==> config.mk <==
export PLATFORM = asap7
export DESIGN_NAME = spike_aer_encoder
export DESIGN_NICKNAME = d
export VERILOG_FILES = /design/src/rtl/spike_aer_encoder.sv
export SDC_FILE = /design/constraint.sdc
export NUM_CORES = 1
export LEC_CHECK = 0
export ABC_AREA = 1
export BUFFER_PORTS_ARGS = -buffer_cell BUFx2_ASAP7_75t_R
export CAP_MARGIN = 15
export CORE_MARGIN = 1
export CORE_UTILIZATION = 60
export CORNER = TC
export DETAILED_ROUTE_END_ITERATION = 8
export PLACE_DENSITY = 0.89
export SLEW_MARGIN = 20
export SYNTH_ARGS = -nofsm -noshare
export SYNTH_HDL_FRONTEND = slang
export SYNTH_SLANG_ARGS = --single-unit
==> constraint.sdc <==
# times in ps, capacitances in fF
create_clock -name clk -period 790 [get_ports clk]
set_clock_uncertainty 5 [all_clocks]
set_input_delay 118.5 -clock clk [delete_from_list [all_inputs] [get_ports clk]]
set_output_delay 118.5 -clock clk [all_outputs]
set_load 1 [all_outputs]
==> src/rtl/spike_aer_encoder.sv <==
// spike_aer_encoder: spike rising edges -> round-robin arbiter -> show-ahead FIFO -> AER valid/ready stream.
// Define SPIKE_AER_TIMESTAMP_EN to attach a free-running timestamp to every event.
module spike_aer_encoder #(
  parameter int N_NEURONS  = 8,
  parameter int ADDR_W     = 3,
  parameter int FIFO_DEPTH = 8,
  parameter int TS_W       = 16
) (
  input  logic                          clk,
  input  logic                          reset,
  input  logic [N_NEURONS-1:0]          spike_in,
  output logic                          aer_valid,
  input  logic                          aer_ready,
  output logic [ADDR_W-1:0]             aer_addr,
  output logic [TS_W-1:0]               aer_ts,
  output logic [$clog2(FIFO_DEPTH):0]   fifo_level,
  output logic [15:0]                   drop_count
);
  localparam int PW = $clog2(FIFO_DEPTH);
  localparam logic [PW:0] FULL = (PW + 1)'(FIFO_DEPTH);
`ifdef SPIKE_AER_TIMESTAMP_EN
  localparam int EW = ADDR_W + TS_W;
`else
  localparam int EW = ADDR_W;
`endif

  logic [N_NEURONS-1:0] spike_d, pending, rise, grant, drops;
  logic [ADDR_W-1:0]    last_grant, grant_idx, hi_idx, lo_idx;
  logic                 grant_en, hi_en, lo_en, pop;
  logic [16:0]          drop_sum;
  logic [EW-1:0]        mem [FIFO_DEPTH];
  logic [EW-1:0]        wr_data, head;
  logic [PW-1:0]        wr_ptr, rd_ptr;

  assign rise  = spike_in & ~spike_d;
  assign drops = rise & pending & ~grant;

  // Prefer the lowest pending index above last_grant, else wrap to the lowest overall.
  always_comb begin
    hi_en  = 1'b0;
    lo_en  = 1'b0;
    hi_idx = '0;
    lo_idx = '0;
    for (int i = N_NEURONS - 1; i >= 0; i--) begin
      if (pending[i]) begin
        lo_en  = 1'b1;
        lo_idx = ADDR_W'(i);
      end
      if (pending[i] && ADDR_W'(i) > last_grant) begin
        hi_en  = 1'b1;
        hi_idx = ADDR_W'(i);
      end
    end
    grant_en  = (hi_en | lo_en) & (fifo_level != FULL);
    grant_idx = hi_en ? hi_idx : lo_idx;
    grant     = grant_en ? {{(N_NEURONS-1){1'b0}}, 1'b1} << grant_idx : '0;
  end

  always_comb begin
    drop_sum = {1'b0, drop_count};
    for (int i = 0; i < N_NEURONS; i++) drop_sum = drop_sum + 17'(drops[i]);
  end

  assign aer_valid = fifo_level != '0;
  assign pop       = aer_valid & aer_ready;
  assign head      = mem[rd_ptr];

`ifdef SPIKE_AER_TIMESTAMP_EN
  logic [TS_W-1:0] ts_cnt;
  always_ff @(posedge clk or posedge reset)
    if (reset) ts_cnt <= '0;
    else ts_cnt <= ts_cnt + 1'b1;
  assign wr_data  = {grant_idx, ts_cnt};
  assign aer_addr = aer_valid ? head[EW-1:TS_W] : '0;
  assign aer_ts   = aer_valid ? head[TS_W-1:0] : '0;
`else
  assign wr_data  = grant_idx;
  assign aer_addr = aer_valid ? head : '0;
  assign aer_ts   = '0;
`endif

  always_ff @(posedge clk) if (grant_en) mem[wr_ptr] <= wr_data;

  always_ff @(posedge clk or posedge reset) begin
    if (reset) begin
      spike_d    <= '0;
      pending    <= '0;
      last_grant <= ADDR_W'(N_NEURONS - 1);
      wr_ptr     <= '0;
      rd_ptr     <= '0;
      fifo_level <= '0;
      drop_count <= '0;
    end else begin
      spike_d    <= spike_in;
      pending    <= (pending & ~grant) | rise;
      last_grant <= grant_en ? grant_idx : last_grant;
      wr_ptr     <= wr_ptr + PW'(grant_en);
      rd_ptr     <= rd_ptr + PW'(pop);
      fifo_level <= fifo_level + (PW + 1)'(grant_en) - (PW + 1)'(pop);
      drop_count <= drop_sum[16] ? 16'hFFFF : drop_sum[15:0];
    end
  end
endmodule

==> Word level (Yosys, flattened, before mapping) <==
Memories as Yosys holds them, arrays and structs flattened.
Index checks and enable logic that the tools add are counted.
{ "op_classes": {"n_bitwise": 10, "n_lt_le_gt_ge": 7, "n_shift": 1, "reduce_logical": 8, "add_sub_neg": 12, "mux": 36, "eq_ne": 1} }
{ "op_table": {"columns": ["cell", "count"], "rows": [
  ["adder 17 x 1 -> 17 bit", 7],
  ["two-way mux 3 bit", 17],
  ["AND 8 bit", 4],
  ["adder 16 x 1 -> 17 bit", 1],
  ["two-way mux 1 bit", 17],
  ["two-way mux 16 bit", 1],
  ["inverter 8 bit", 2],
  ["> comparator 3 bit, first input constant", 4],
  ["two-way mux 8 bit", 1],
  ["bitwise OR 8 bit", 1],
  ["left shift 1 x 3 -> 8 bit, first input constant", 1],
  ["logical AND 1 bit", 7],
  ["adder 3 x 1 -> 3 bit", 2],
  ["> comparator 2 x 3 -> 1 bit, first input constant", 2],
  ["adder 4 x 1 -> 4 bit", 1],
  ["!= test 4 bit, second input constant", 1],
  ["nonzero test 4 bit", 1],
  ["subtractor 4 x 1 -> 4 bit", 1],
  ["> comparator 1 x 3 -> 1 bit, first input constant", 1],
  ["AND 1 bit", 2],
  ["bitwise OR 1 bit", 1]
]} }
{ "totals": {"ramBits": 24, "reg_bits": 45, "output_inout_bits": 40, "memories": 1} }
{ "mem_list": {"columns": ["name", "words", "width", "read_ports", "rd_clocked_by_memory_dff", "wr", "line_no", "source"], "rows": [
  ["mem", 8, 3, 1, 0, 1, "31", "logic [EW-1:0] mem [FIFO_DEPTH];"]
]} }

==> Logic depth before layout (Yosys ltp) <==
Gate-level depths: netlist of the first run.
{ "logic_depth": {"depth_word": 23, "mapped_depth": 24} }

==> Least setup slack after synthesis of the first run <==
Ideal clock, no wire load.
{ "synth_timing": {"path_kind": "flip-flop to flip-flop", "start": "reg last_grant[0]", "end": "reg drop_count[4]", "setup_time_ps": 28.6, "n_path_buf": 2, "path_stages_with_launch": 23, "path_slack_ps": 36.4, "arrival_time_ps": 720.0, "period_less_slack_ps": 753.6, "cell_sequence": "DFFASRHQNx1 -> NAND2x1 -> NOR2x1 -> INVx2 -> NAND2x2 -> AO21x1 -> BUFx6f -> NAND2x2 -> INVx2 -> AOI21x1 -> NAND2x1 -> FAx1 -> FAx1 -> INVx1 -> FAx1 -> FAx1 -> NOR2x1 -> OAI21x1 -> AOI21x1 -> OAI21x1 -> NAND3x2 -> BUFx12f -> OAI21x1"} }
{ "synth_between": {"elab_chain_len": 23, "word_cells_on_any_way": 44, "classes_between": "8 x add/sub; 7 x order compare; 1 x shift; 17 x mux; 4 x bitwise; 7 x reduce/logical"} }
{ "synth_rtl": {"columns": ["element", "line_no", "source"], "rows": [
  ["from (decl)", "28", "logic [ADDR_W-1:0] last_grant, grant_idx, hi_idx, lo_idx;"],
  ["from (signal assigned)", "88", "last_grant <= ADDR_W'(N_NEURONS - 1);"],
  ["from (signal assigned)", "96", "last_grant <= grant_en ? grant_idx : last_grant;"],
  ["> comparator 3 bit", "49", "if (pending[i] && ADDR_W'(i) > last_grant) begin"],
  ["logical AND 1 bit", "49", null],
  ["two-way mux 3 bit or two-way mux 1 bit (tied branches) (7 in a row)", "49", null],
  ["two-way mux 3 bit or bitwise OR 1 bit (tied branches)", "55, 54", null],
  ["left shift 1 x 3 -> 8 bit or AND 1 bit (tied branches)", "56, 54", null],
  ["two-way mux 8 bit (*)", "56", "grant = grant_en ? {{(N_NEURONS-1){1'b0}}, 1'b1} << grant_idx : '0;"],
  ["inverter 8 bit (*)", "36", "assign drops = rise & pending & ~grant;"],
  ["AND 8 bit (*)", "36", null],
  ["adder 16 x 1 -> 17 bit", "61", "for (int i = 0; i < N_NEURONS; i++) drop_sum = drop_sum + 17'(drops[i]);"],
  ["adder 17 x 1 -> 17 bit (6 in a row)", "61", null],
  ["adder 17 x 1 -> 17 bit (*)", "61", null],
  ["two-way mux 16 bit (*)", "100", "drop_count <= drop_sum[16] ? 16'hFFFF : drop_sum[15:0];"],
  ["to (signal assigned)", "100", null],
  ["to (decl)", "17", "output logic [15:0] drop_count"]
]} }
Mark *: on every way between the ends. The rest lies on a longest branch, timed or not.
A chain may end at the register's enable or synchronous reset.

==> Worst setup path in the final report of the first run <==
{ "layout_timing": {"start": "reg last_grant[2]", "end": "reg drop_count[5]"} }
Same word-level chain as after synthesis.

==> impl_results.md, run 1 <==
* Placed Cells at 630
* Post-DP HPWL at 857.5 microns
* Clk root buf: BUFx2
* Seq/Total Area, Yosys at 0.3769
* Final wirelength at 1104 microns
* Global route total overflow at 0
* Port Buffers at 34
* Max_slew headroom at 0.3721
* Bufs and invs on worst path at 6
* # nets final at 594
* Hold Path Depth at 1
* Area leader, netlist: DFFASRHQNx1
* Worst-path clk slew at 38 ps
* Number of global-route vias before repair at 4033
* WL per Instance at 1.683 microns
* # diodes at 0
* R2R depth at 22
* Crit path max fanout at 10
* Final period util at 0.9516
* Critical path class: register to register
* Mapped cell area at 63.83 sq um
* DR pass1 iterations at 4
* Hold endpoint: spike_d[1]$_DFF_PP0_
* Reg area at 24.06 sq um
* Fill count at 507
* Fin worst setup slack at 38.20 ps
* Fin cells at 656
* Most frequent cells in the layout: 61 x NOR2x1, 53 x INVx1, 52 x NAND2x1, 47 x AO21x1
* Reg-to-reg endpoint: drop_count[5]$_DFF_PP0_
* Layout cell share with drive strength beyond 1 at 0.2165
* CTS max path bufs at 2
* CTS tree: built
* Residual DRC at 0
* Largest net degree at the start of global routing at 46
* Unique masters post-synth at 35
* Fmax at 1330 MHz
* Startpoint Class: register
* Maxcap violations at 0
* Warnings from Yosys at 1
* Area Growth Syn to Fin at 11.67%
* Top Ports at 51
* First-pass GRT wire length at 1816 microns
* Total power at 770.7 uW
* Power Dens Cells at 10810 nW/um^2
* Slowest-stage cell, CP: FAx1
* Die width at 12.31 microns
* Clock latency on the worst-skew pair at 66 ps
* Mapped Avg Cell Area at 0.1313 sq um
* Row cnt at 37
* DP Area at 68.91 sq um
* Final Hold Violating Endpoints at 0
* Worst Tran Pin Value at 200.9 ps
* Post-CTS Hold Buffers at 0
* Via density at 6.402
* Critical Path RT at 831 ps
* Post-synth top area share at 0.2672
* Finished Cell Area at 71.28 sq um
* Inserted Clock Buffers at 9
* VDD IR max at 3.730 mV
* Gr usage total at 0.09236
* Pins Over Slew Limit at 0
* Flops & latches, synth at 69
* RR Startpoint: last_grant[2]$_DFFE_PP1P_
* Die span in y at 12.31 microns
* Slowest Stage Delay on Critical Path at 69 ps
* Synth top area cells: DFFASRHQNx1 27%, DFFHQNx1 11%, NOR2x1 8.4%
* Leading cell type in the layout, fill and taps excluded: NOR2x1
* Core area at 102.5 sq um
* Lkg Pwr at 48.41 nW
* Hold WC Path Type: primary input to register
* Clk sinks at 69
* Critical path arrival at 793 ps
* Cell family with most CP delay: adder cells
* Final setup viols at 0
* Final core utilization at 0.6954
* Multi-input gate area in the final layout at 34.02 sq um
* Die ar. at 151.6 sq um
* Status: finished, final reports clean
* Hold path start: spike_in[1]
* Pre-CTS setup slack at -58.01 ps
* Tmin final at 751.8 ps
* Global placement routability congestion at 0.5779
* Initial DRC count at 48
* Post-Syn Instances at 486
* Reg2reg setup slack at 38 ps
* Total number of vias at 4200
* Crit path cell chain: BUFx3 -> INVx3 -> NOR2x1 -> INVx2 -> OAI21x1 -> NOR2x1 -> AO21x2 -> NAND2x2 -> BUFx3 -> OAI21x1 -> FAx1 -> FAx1 -> INVx1 -> FAx1 -> FAx1 -> NOR2x1 -> OAI21x1 -> AOI21x1 -> OAI21x1 -> NAND3x2 -> BUFx6f -> NAND2x2
* Critical path endpoint category: register
* Routed Antenna Nets at 0
* H-tree levels at 3
* Initial Util at 0.6228
* RSZ-0062 raised after global routing: no
==> synthesized netlist by cell type, drive strengths merged <==
cell type	count
DFFASRHQN	45
INV	66
AO21	48
NOR3	4
XNOR2	2
OR2	2
XOR2	14
TIEHI	1
OA21	1
NAND3	9
NOR2	65
TIELO	1
AND3	12
AND2	14
OR3	9
AOI21	20
FA	6
BUF	28
DFFHQN	24
AND4	5
AOI211	1
NAND2	61
OAI21	45
AO32	3
==> metrics by stage <==
step           TNS, ps  hold WS, ps
2_1_floorplan        0        44.28
3_3_place_gp    -397.7        45.65
3_5_place_dp    -751.8        45.88
4_1_cts              0        40.57
5_1_grt              0        36.52
6_report             0        42.69
==> flip-flops by register name (all words and copies together) (netlist names) <==
| name | count |
|---|---|
| spike_d | 8 |
| rd_ptr | 3 |
| wr_ptr | 3 |
| last_grant | 3 |
| mem | 24 |
| fifo_level | 4 |
| pending | 8 |
| drop_count | 16 |
==> worst max-delay path by stage <==
stage / endpoint / cells past startpoint / start
2_1_floorplan: drop_count[4]$_DFF_PP0_ / 22 / last_grant[0]$_DFFE_PP1P_
3_3_place_gp: drop_count[7]$_DFF_PP0_ / 20 / last_grant[1]$_DFFE_PP1P_
3_5_place_dp: drop_count[7]$_DFF_PP0_ / 20 / last_grant[1]$_DFFE_PP1P_
4_1_cts: drop_count[6]$_DFF_PP0_ / 21 / pending[3]$_DFF_PP0_
5_1_grt: drop_count[12]$_DFF_PP0_ / 22 / last_grant[2]$_DFFE_PP1P_
6_report: drop_count[5]$_DFF_PP0_ / 22 / last_grant[2]$_DFFE_PP1P_
==> layer usage <==
layer  vias to the layer above  wire length, microns  GRT usage
M7                           -                     0          0
M6                           0                     0          0
M5                           0                    30    0.02761
M4                          34                   103    0.02513
M3                         219                   574     0.1942
M2                        2309                   396     0.2038
M1                        1638                     -          -
==> kinds of logic (layout without fill, tap and decap cells) <==
| family | Yosys count | count (layout) | share of synthesized area |
|---|---|---|---|
| adder cells (fa/ha/maj) | 6 | 6 | 0.01919 |
| buffers and inverters | 94 | 131 | 0.08908 |
| AO/OA/AOI/OAI | 118 | 118 | 0.1944 |
| AND/OR/NAND/NOR | 181 | 181 | 0.2784 |
| flip-flops | 69 | 69 | 0.3769 |
| XOR/XNOR | 16 | 16 | 0.04066 |
| other | 2 | 61 | 0.001370 |
==> report_power, final <==
group          internal [mW]  leakage [nW]  total, mW  switching [mW]
Clock                 0.0185          1.24     0.0565          0.0381
Sequential             0.174          13.6      0.218          0.0442
Combinational          0.208          33.5      0.496           0.288
==> cell type report <==
class	count	area share
Sequential cell	69	0.3375
Timing Repair Buffer	49	0.05645
Tie cell	61	0.03743
Multi-Input combinational cell	321	0.4772
Clock inverter	4	0.004500
Clock buffer	12	0.01289
Tap cell	74	0.03027
Inverter	66	0.04377
==> what timing repair did <==
item                                    4_1_cts  5_1_grt
setup buffers                                 5        5
endpoints found under the setup margin       16       15
resized for setup                             1        1
gates cloned                                  0        0
pin swaps                                     4        6
No activity file was read; power rests on OpenSTA's default activity.
==> inputs of run 2 (changes only) <==
--- a/config.mk
+++ b/config.mk
@@ -9,10 +9,10 @@
 export BUFFER_PORTS_ARGS = -buffer_cell BUFx2_ASAP7_75t_R
 export CAP_MARGIN = 15
 export CORE_MARGIN = 1
-export CORE_UTILIZATION = 60
+export CORE_UTILIZATION = 64
 export CORNER = TC
 export DETAILED_ROUTE_END_ITERATION = 8
-export PLACE_DENSITY = 0.89
+export PLACE_DENSITY = 0.93
 export SLEW_MARGIN = 20
 export SYNTH_ARGS = -nofsm -noshare
 export SYNTH_HDL_FRONTEND = slang
==> constraint.sdc (replaced) <==
# times in ps, capacitances in fF
create_clock -name clk -period 940 [get_ports clk]
set_clock_uncertainty 5 [all_clocks]
set_input_delay 141 -clock clk [delete_from_list [all_inputs] [get_ports clk]]
set_output_delay 141 -clock clk [all_outputs]
set_load 1 [all_outputs]
==> run 2 against run 1 <==
Effect of this change:
- worst hold slack better by 2.1 ps
- highest routed layer is now M6
- die area is 5.3% lower
- wire length is 2.9% lower
- flip-flop and latch count stayed put
- core utilization is 2.6 points higher
- critical path depth is 2 lower
- clock-buffer cell count is 2 lower
- total power is 18% lower
- via count is 1.1% lower
- largest cell class unchanged
- combinational power is 21% lower
- first-iteration DRC count is 56% higher
- global-route usage is 0.17 points higher
==> impl_results.md, run 2 (synthesized netlist as in run 1, its figures left out) <==
* Tmin final at 877.0 ps
* Port Buffers at 34
* VDD IR max at 3.235 mV
* Slowest-stage cell, CP: DFFASRHQNx1
* Total power at 630.5 uW
* Post-DP HPWL at 846.5 microns
* Reg2reg setup slack at 63 ps
* Number of global-route vias before repair at 4112
* Post-CTS Setup Bufs at 0
* Inserted Clock Buffers at 9
* Row cnt at 36
* Clock latency on the worst-skew pair at 68 ps
* Die width at 11.99 microns
* Biggest register: mem
* Initial Util at 0.6609
* Worst Tran Pin Value at 204.1 ps
* Max_slew headroom at 0.3620
* Leading cell type in the layout, fill and taps excluded: NOR2x1
* CP endpoint: drop_count[7]$_DFF_PP0_
* Final Hold Violating Endpoints at 0
* Die ar. at 143.7 sq um
* First-pass GRT wire length at 1821 microns
* Wire length on M2 at 366 microns
* DR pass1 iterations at 4
* Final setup viols at 0
* # diodes at 0
* Routed Antenna Nets at 0
* Final wirelength at 1072 microns
* RR Startpoint: last_grant[2]$_DFFE_PP1P_
* CTS tree: built
* Clk root buf: BUFx2
* Setup Total Neg Slack at 0 ps
* Pins Over Slew Limit at 0
* Status: finished, final reports clean
* Reg-to-reg endpoint: drop_count[7]$_DFF_PP0_
* Hold WC Path Type: register to register
* Worst Setup SP: last_grant[2]$_DFFE_PP1P_
* Total number of vias at 4154
* RSZ-0062 raised after global routing: no
* Critical path endpoint category: register
* Post-CTS Hold Buffers at 0
* Cell family with most CP delay: adder cells
* Slowest Stage Delay on Critical Path at 104 ps
* # nets final at 579
* Layout cell share with drive strength beyond 1 at 0.1922
* Core area at 96.58 sq um
* Max reg flops at 24
* Power Dens Cells at 9054 nW/um^2
* Most used cell, CP: FAx1
* Final period util at 0.9330
* Die span in y at 11.99 microns
* Critical path class: register to register
* Largest net degree at the start of global routing at 46
* Maxcap violations at 0
* Critical Path RT at 980 ps
* Most frequent cells in the layout: 61 x NOR2x1, 54 x INVx1, 52 x NAND2x1, 48 x AO21x1
* Area Growth Syn to Fin at 9.091%
* CTS max path bufs at 2
* Gr usage total at 0.09407
* Lkg Pwr at 45.73 nW
* Fill count at 499
* Residual DRC at 0
* Global placement routability congestion at 0.5497
* Crit path max fanout at 14
* Initial DRC count at 75
* Crit path cell chain: NAND2x2 -> NOR2x1 -> INVx2 -> NAND2x2 -> AO21x1 -> NAND2x2 -> INVx2 -> AOI21x1 -> NAND2x1 -> FAx1 -> FAx1 -> INVx1 -> FAx1 -> FAx1 -> NOR2x1 -> OAI21x1 -> AOI21x1 -> OAI21x1 -> NAND3x2 -> NAND2x1
* Global route total overflow at 0
* PostCTS Resize Cnt at 0
* R2R depth at 20
* Worst-path clk slew at 44 ps
* Startpoint Class: register
* H-tree levels at 3
* Bufs and invs on worst path at 3
* Via density at 6.501
* Critical path arrival at 917 ps
* WL per Instance at 1.678 microns
* WL M4 at 104 microns
* Clk sinks at 69
* Fmax at 1140 MHz
* CP Depth at 20
* Largest regs: mem (24), drop_count (16)
* Top Ports at 51
* M3 routed WL at 564 microns
run 2: cell type report:
| type | instances | area [sq um] | share of cell area |
|---|---|---|---|
| Clock buffer | 10 | 0.7290 | 0.01047 |
| Clock inverter | 6 | 0.4957 | 0.007119 |
| Inverter | 66 | 3.106 | 0.04460 |
| Multi-Input combinational cell | 321 | 34.00 | 0.4883 |
| Sequential cell | 69 | 24.06 | 0.3455 |
| Tap cell | 72 | 2.100 | 0.03015 |
| Tie cell | 61 | 2.668 | 0.03832 |
| Timing Repair Buffer | 34 | 2.479 | 0.03559 |
run 2: worst min path at each step:
stage | slack [ps] | start | depth (start not counted) | endpoint
6_report | 45 | mem[1][2]$_DFFE_PP_ | 1 | mem[1][2]$_DFFE_PP_
3_5_place_dp | 47 | mem[3][2]$_DFFE_PP_ | 1 | mem[3][2]$_DFFE_PP_
5_1_grt | 47 | mem[3][2]$_DFFE_PP_ | 1 | mem[3][2]$_DFFE_PP_
2_1_floorplan | 44 | mem[3][2]$_DFFE_PP_ | 1 | mem[3][2]$_DFFE_PP_
3_3_place_gp | 46 | mem[3][2]$_DFFE_PP_ | 1 | mem[3][2]$_DFFE_PP_
4_1_cts | 45 | mem[3][2]$_DFFE_PP_ | 1 | mem[3][2]$_DFFE_PP_
run 2: power breakdown:
group          internal (mW)  total, mW  switching [mW]  leakage [nW]
registers              0.146      0.191          0.0451          13.6
logic                  0.160      0.392           0.231          30.9
clock network         0.0137     0.0474          0.0336          1.24
total                  0.320      0.630           0.310          45.7
run 2: routing by layer:
layer  up-vias  GRT usage  share of wire
M7           -          0              0
M6           0          0         0.0028
M5           3    0.02974          0.032
M4          40    0.02769          0.097
M3         238     0.1961           0.53
M2        2265     0.2051           0.34
M1        1608          -              -
run 2: metrics by stage:
| stage | cells | area [sq um] | setup slack [ps] | utilization | hold WS (ps) |
|---|---|---|---|---|---|
| 6_report | 639 | 69.63 | 62.98 | 0.7210 | 44.77 |
| 5_1_grt | 639 | 69.63 | 32.01 | 0.7210 | 46.68 |
| 2_1_floorplan | 545 | 66.41 | 186.4 | - | 44.28 |
| 3_5_place_dp | 623 | 68.41 | 73.23 | 0.7083 | 46.63 |
| 3_3_place_gp | 623 | 68.41 | 96.33 | 0.7083 | 46.38 |
| 4_1_cts | 639 | 69.63 | 67.34 | 0.7210 | 45.02 |
==> inputs of run 3 (changes only) <==
--- a/config.mk
+++ b/config.mk
@@ -12,6 +12,7 @@
 export CORE_UTILIZATION = 64
 export CORNER = TC
 export DETAILED_ROUTE_END_ITERATION = 8
+export MAX_ROUTING_LAYER = M5
 export PLACE_DENSITY = 0.93
 export SLEW_MARGIN = 20
 export SYNTH_ARGS = -nofsm -noshare
==> run 3 against run 2 <==
Effect of this change:
- core utilization unchanged
- final cell count unchanged
- wire length fell by 0.56%
- total power hardly changed
- global-route usage grew 3.0 points
- maximum frequency hardly changed
- setup slack better by 0.74 ps
- die area stayed put
- clock power about the same
- critical endpoint unchanged
==> impl_results.md, run 3 (synthesized netlist as in run 1, its figures left out) <==
* Status: finished, final reports clean
* Critical path arrival at 916 ps
* Startpoint Class: register
* Core area at 96.58 sq um
* CTS max path bufs at 2
* Clk sinks at 69
* Worst-path clk slew at 41 ps
* Placed Cells at 623
* Number of global-route vias before repair at 4096
* Final Hold Violating Endpoints at 0
* Lkg Pwr at 45.73 nW
* Reg-to-reg endpoint: drop_count[7]$_DFF_PP0_
* VDD IR max at 3.081 mV
* Inserted Clock Buffers at 9
* Finished Cell Area at 69.63 sq um
* Global route total overflow at 0
* RR Startpoint: last_grant[2]$_DFFE_PP1P_
* Power Dens Cells at 9063 nW/um^2
* First-pass GRT wire length at 1851 microns
* Layout cell share with drive strength beyond 1 at 0.1922
* DP Area at 68.41 sq um
* Total number of vias at 4137
* WL per Instance at 1.668 microns
* Final setup viols at 0
* Leading cell type in the layout, fill and taps excluded: NOR2x1
* Final core utilization at 0.7210
* Critical Path RT at 979 ps
* Clk root buf: BUFx2
* Bufs and invs on worst path at 3
* Most frequent cells in the layout: 61 x NOR2x1, 54 x INVx1, 52 x NAND2x1, 48 x AO21x1
* Residual DRC at 0
* CTS tree: built
* Hold WC Path Type: register to register
* Routed Antenna Nets at 0
* Hold path start: mem[0][2]$_DFFE_PP_
* Top Ports at 51
* Crit path cell chain: NAND2x2 -> NOR2x1 -> INVx2 -> NAND2x2 -> AO21x1 -> NAND2x2 -> INVx2 -> AOI21x1 -> NAND2x1 -> FAx1 -> FAx1 -> INVx1 -> FAx1 -> FAx1 -> NOR2x1 -> OAI21x1 -> AOI21x1 -> OAI21x1 -> NAND3x2 -> NAND2x1
* # nets final at 579
* Die ar. at 143.7 sq um
* # diodes at 0
* DR pass1 iterations at 4
* Reg2reg setup slack at 64 ps
* Most used cell, CP: FAx1
* Pins Over Slew Limit at 0
* Post-DP HPWL at 839.4 microns
* R2R depth at 20
* Die width at 11.99 microns
* Area Growth Syn to Fin at 9.091%
* Fmax at 1141 MHz
* Biggest register: mem
* Pre-CTS setup slack at 75.27 ps
* Final period util at 0.9322
* Maxcap violations at 0
* Cell family with most CP delay: adder cells
* Worst Tran Pin Value at 208.2 ps
* Hold endpoint: mem[0][2]$_DFFE_PP_
* Max reg flops at 24
* H-tree levels at 3
* Critical path class: register to register
* Die span in y at 11.99 microns
* Max_slew headroom at 0.3493
* Fin Hold WS at 44.55 ps
* Slowest Stage Delay on Critical Path at 106 ps
* Tmin final at 876.3 ps
* Slowest-stage cell, CP: DFFASRHQNx1
* Fin cells at 639
* Clock latency on the worst-skew pair at 67 ps
* Initial DRC count at 102
* Total power at 631.1 uW
* Global placement routability congestion at 0.6212
* Gr usage total at 0.1242
* Port Buffers at 34
* Row cnt at 36
* Initial Util at 0.6609
* Hold Path Depth at 1
* Crit path max fanout at 14
* RSZ-0062 raised after global routing: no
* Post-CTS Hold Buffers at 0
* Via density at 6.474
* Largest net degree at the start of global routing at 46
* Critical path endpoint category: register
* Fin worst setup slack at 63.72 ps
* Setup Total Neg Slack at 0 ps
* Final wirelength at 1066 microns
* Post-CTS Setup Bufs at 0
* Largest regs: mem (24), drop_count (16)
* PostCTS Resize Cnt at 0
## run 3: cell type report
class / instances / area (sq um)
Clock inverter: 6 / 0.4957
Fill cell: 463 / 26.94
Clock buffer: 10 / 0.7290
Multi-Input combinational cell: 321 / 34.00
Timing Repair Buffer: 34 / 2.479
Tap cell: 72 / 2.100
Inverter: 66 / 3.106
Sequential cell: 69 / 24.06
Tie cell: 61 / 2.668
## run 3: power by group
part	internal, mW	switching, mW	total, mW
Combinational	0.160	0.232	0.392
Clock	0.0137	0.0338	0.0475
Sequential	0.146	0.0451	0.191
Total	0.320	0.311	0.631
## run 3: worst max path at each step
stage                         startpoint                 endpoint  slack, ps  depth (start not counted)
2_1_floorplan  last_grant[0]$_DFFE_PP1P_  drop_count[4]$_DFF_PP0_        186                         22
3_3_place_gp   last_grant[2]$_DFFE_PP1P_  drop_count[7]$_DFF_PP0_         96                         20
3_5_place_dp   last_grant[2]$_DFFE_PP1P_  drop_count[7]$_DFF_PP0_         75                         20
4_1_cts        last_grant[2]$_DFFE_PP1P_  drop_count[7]$_DFF_PP0_         66                         20
5_1_grt        last_grant[2]$_DFFE_PP1P_  drop_count[7]$_DFF_PP0_         24                         20
6_report       last_grant[2]$_DFFE_PP1P_  drop_count[7]$_DFF_PP0_         64                         20
## run 3: metal layers
| metal | GRT usage | part of all wire | wire [microns] |
|---|---|---|---|
| M2 | 0.2137 | 0.36 | 388 |
| M3 | 0.2023 | 0.53 | 565 |
| M4 | 0.01982 | 0.080 | 85 |
| M5 | 0.02778 | 0.025 | 27 |
| M6 | - | 0 | 0 |
| M7 | - | 0 | 0 |
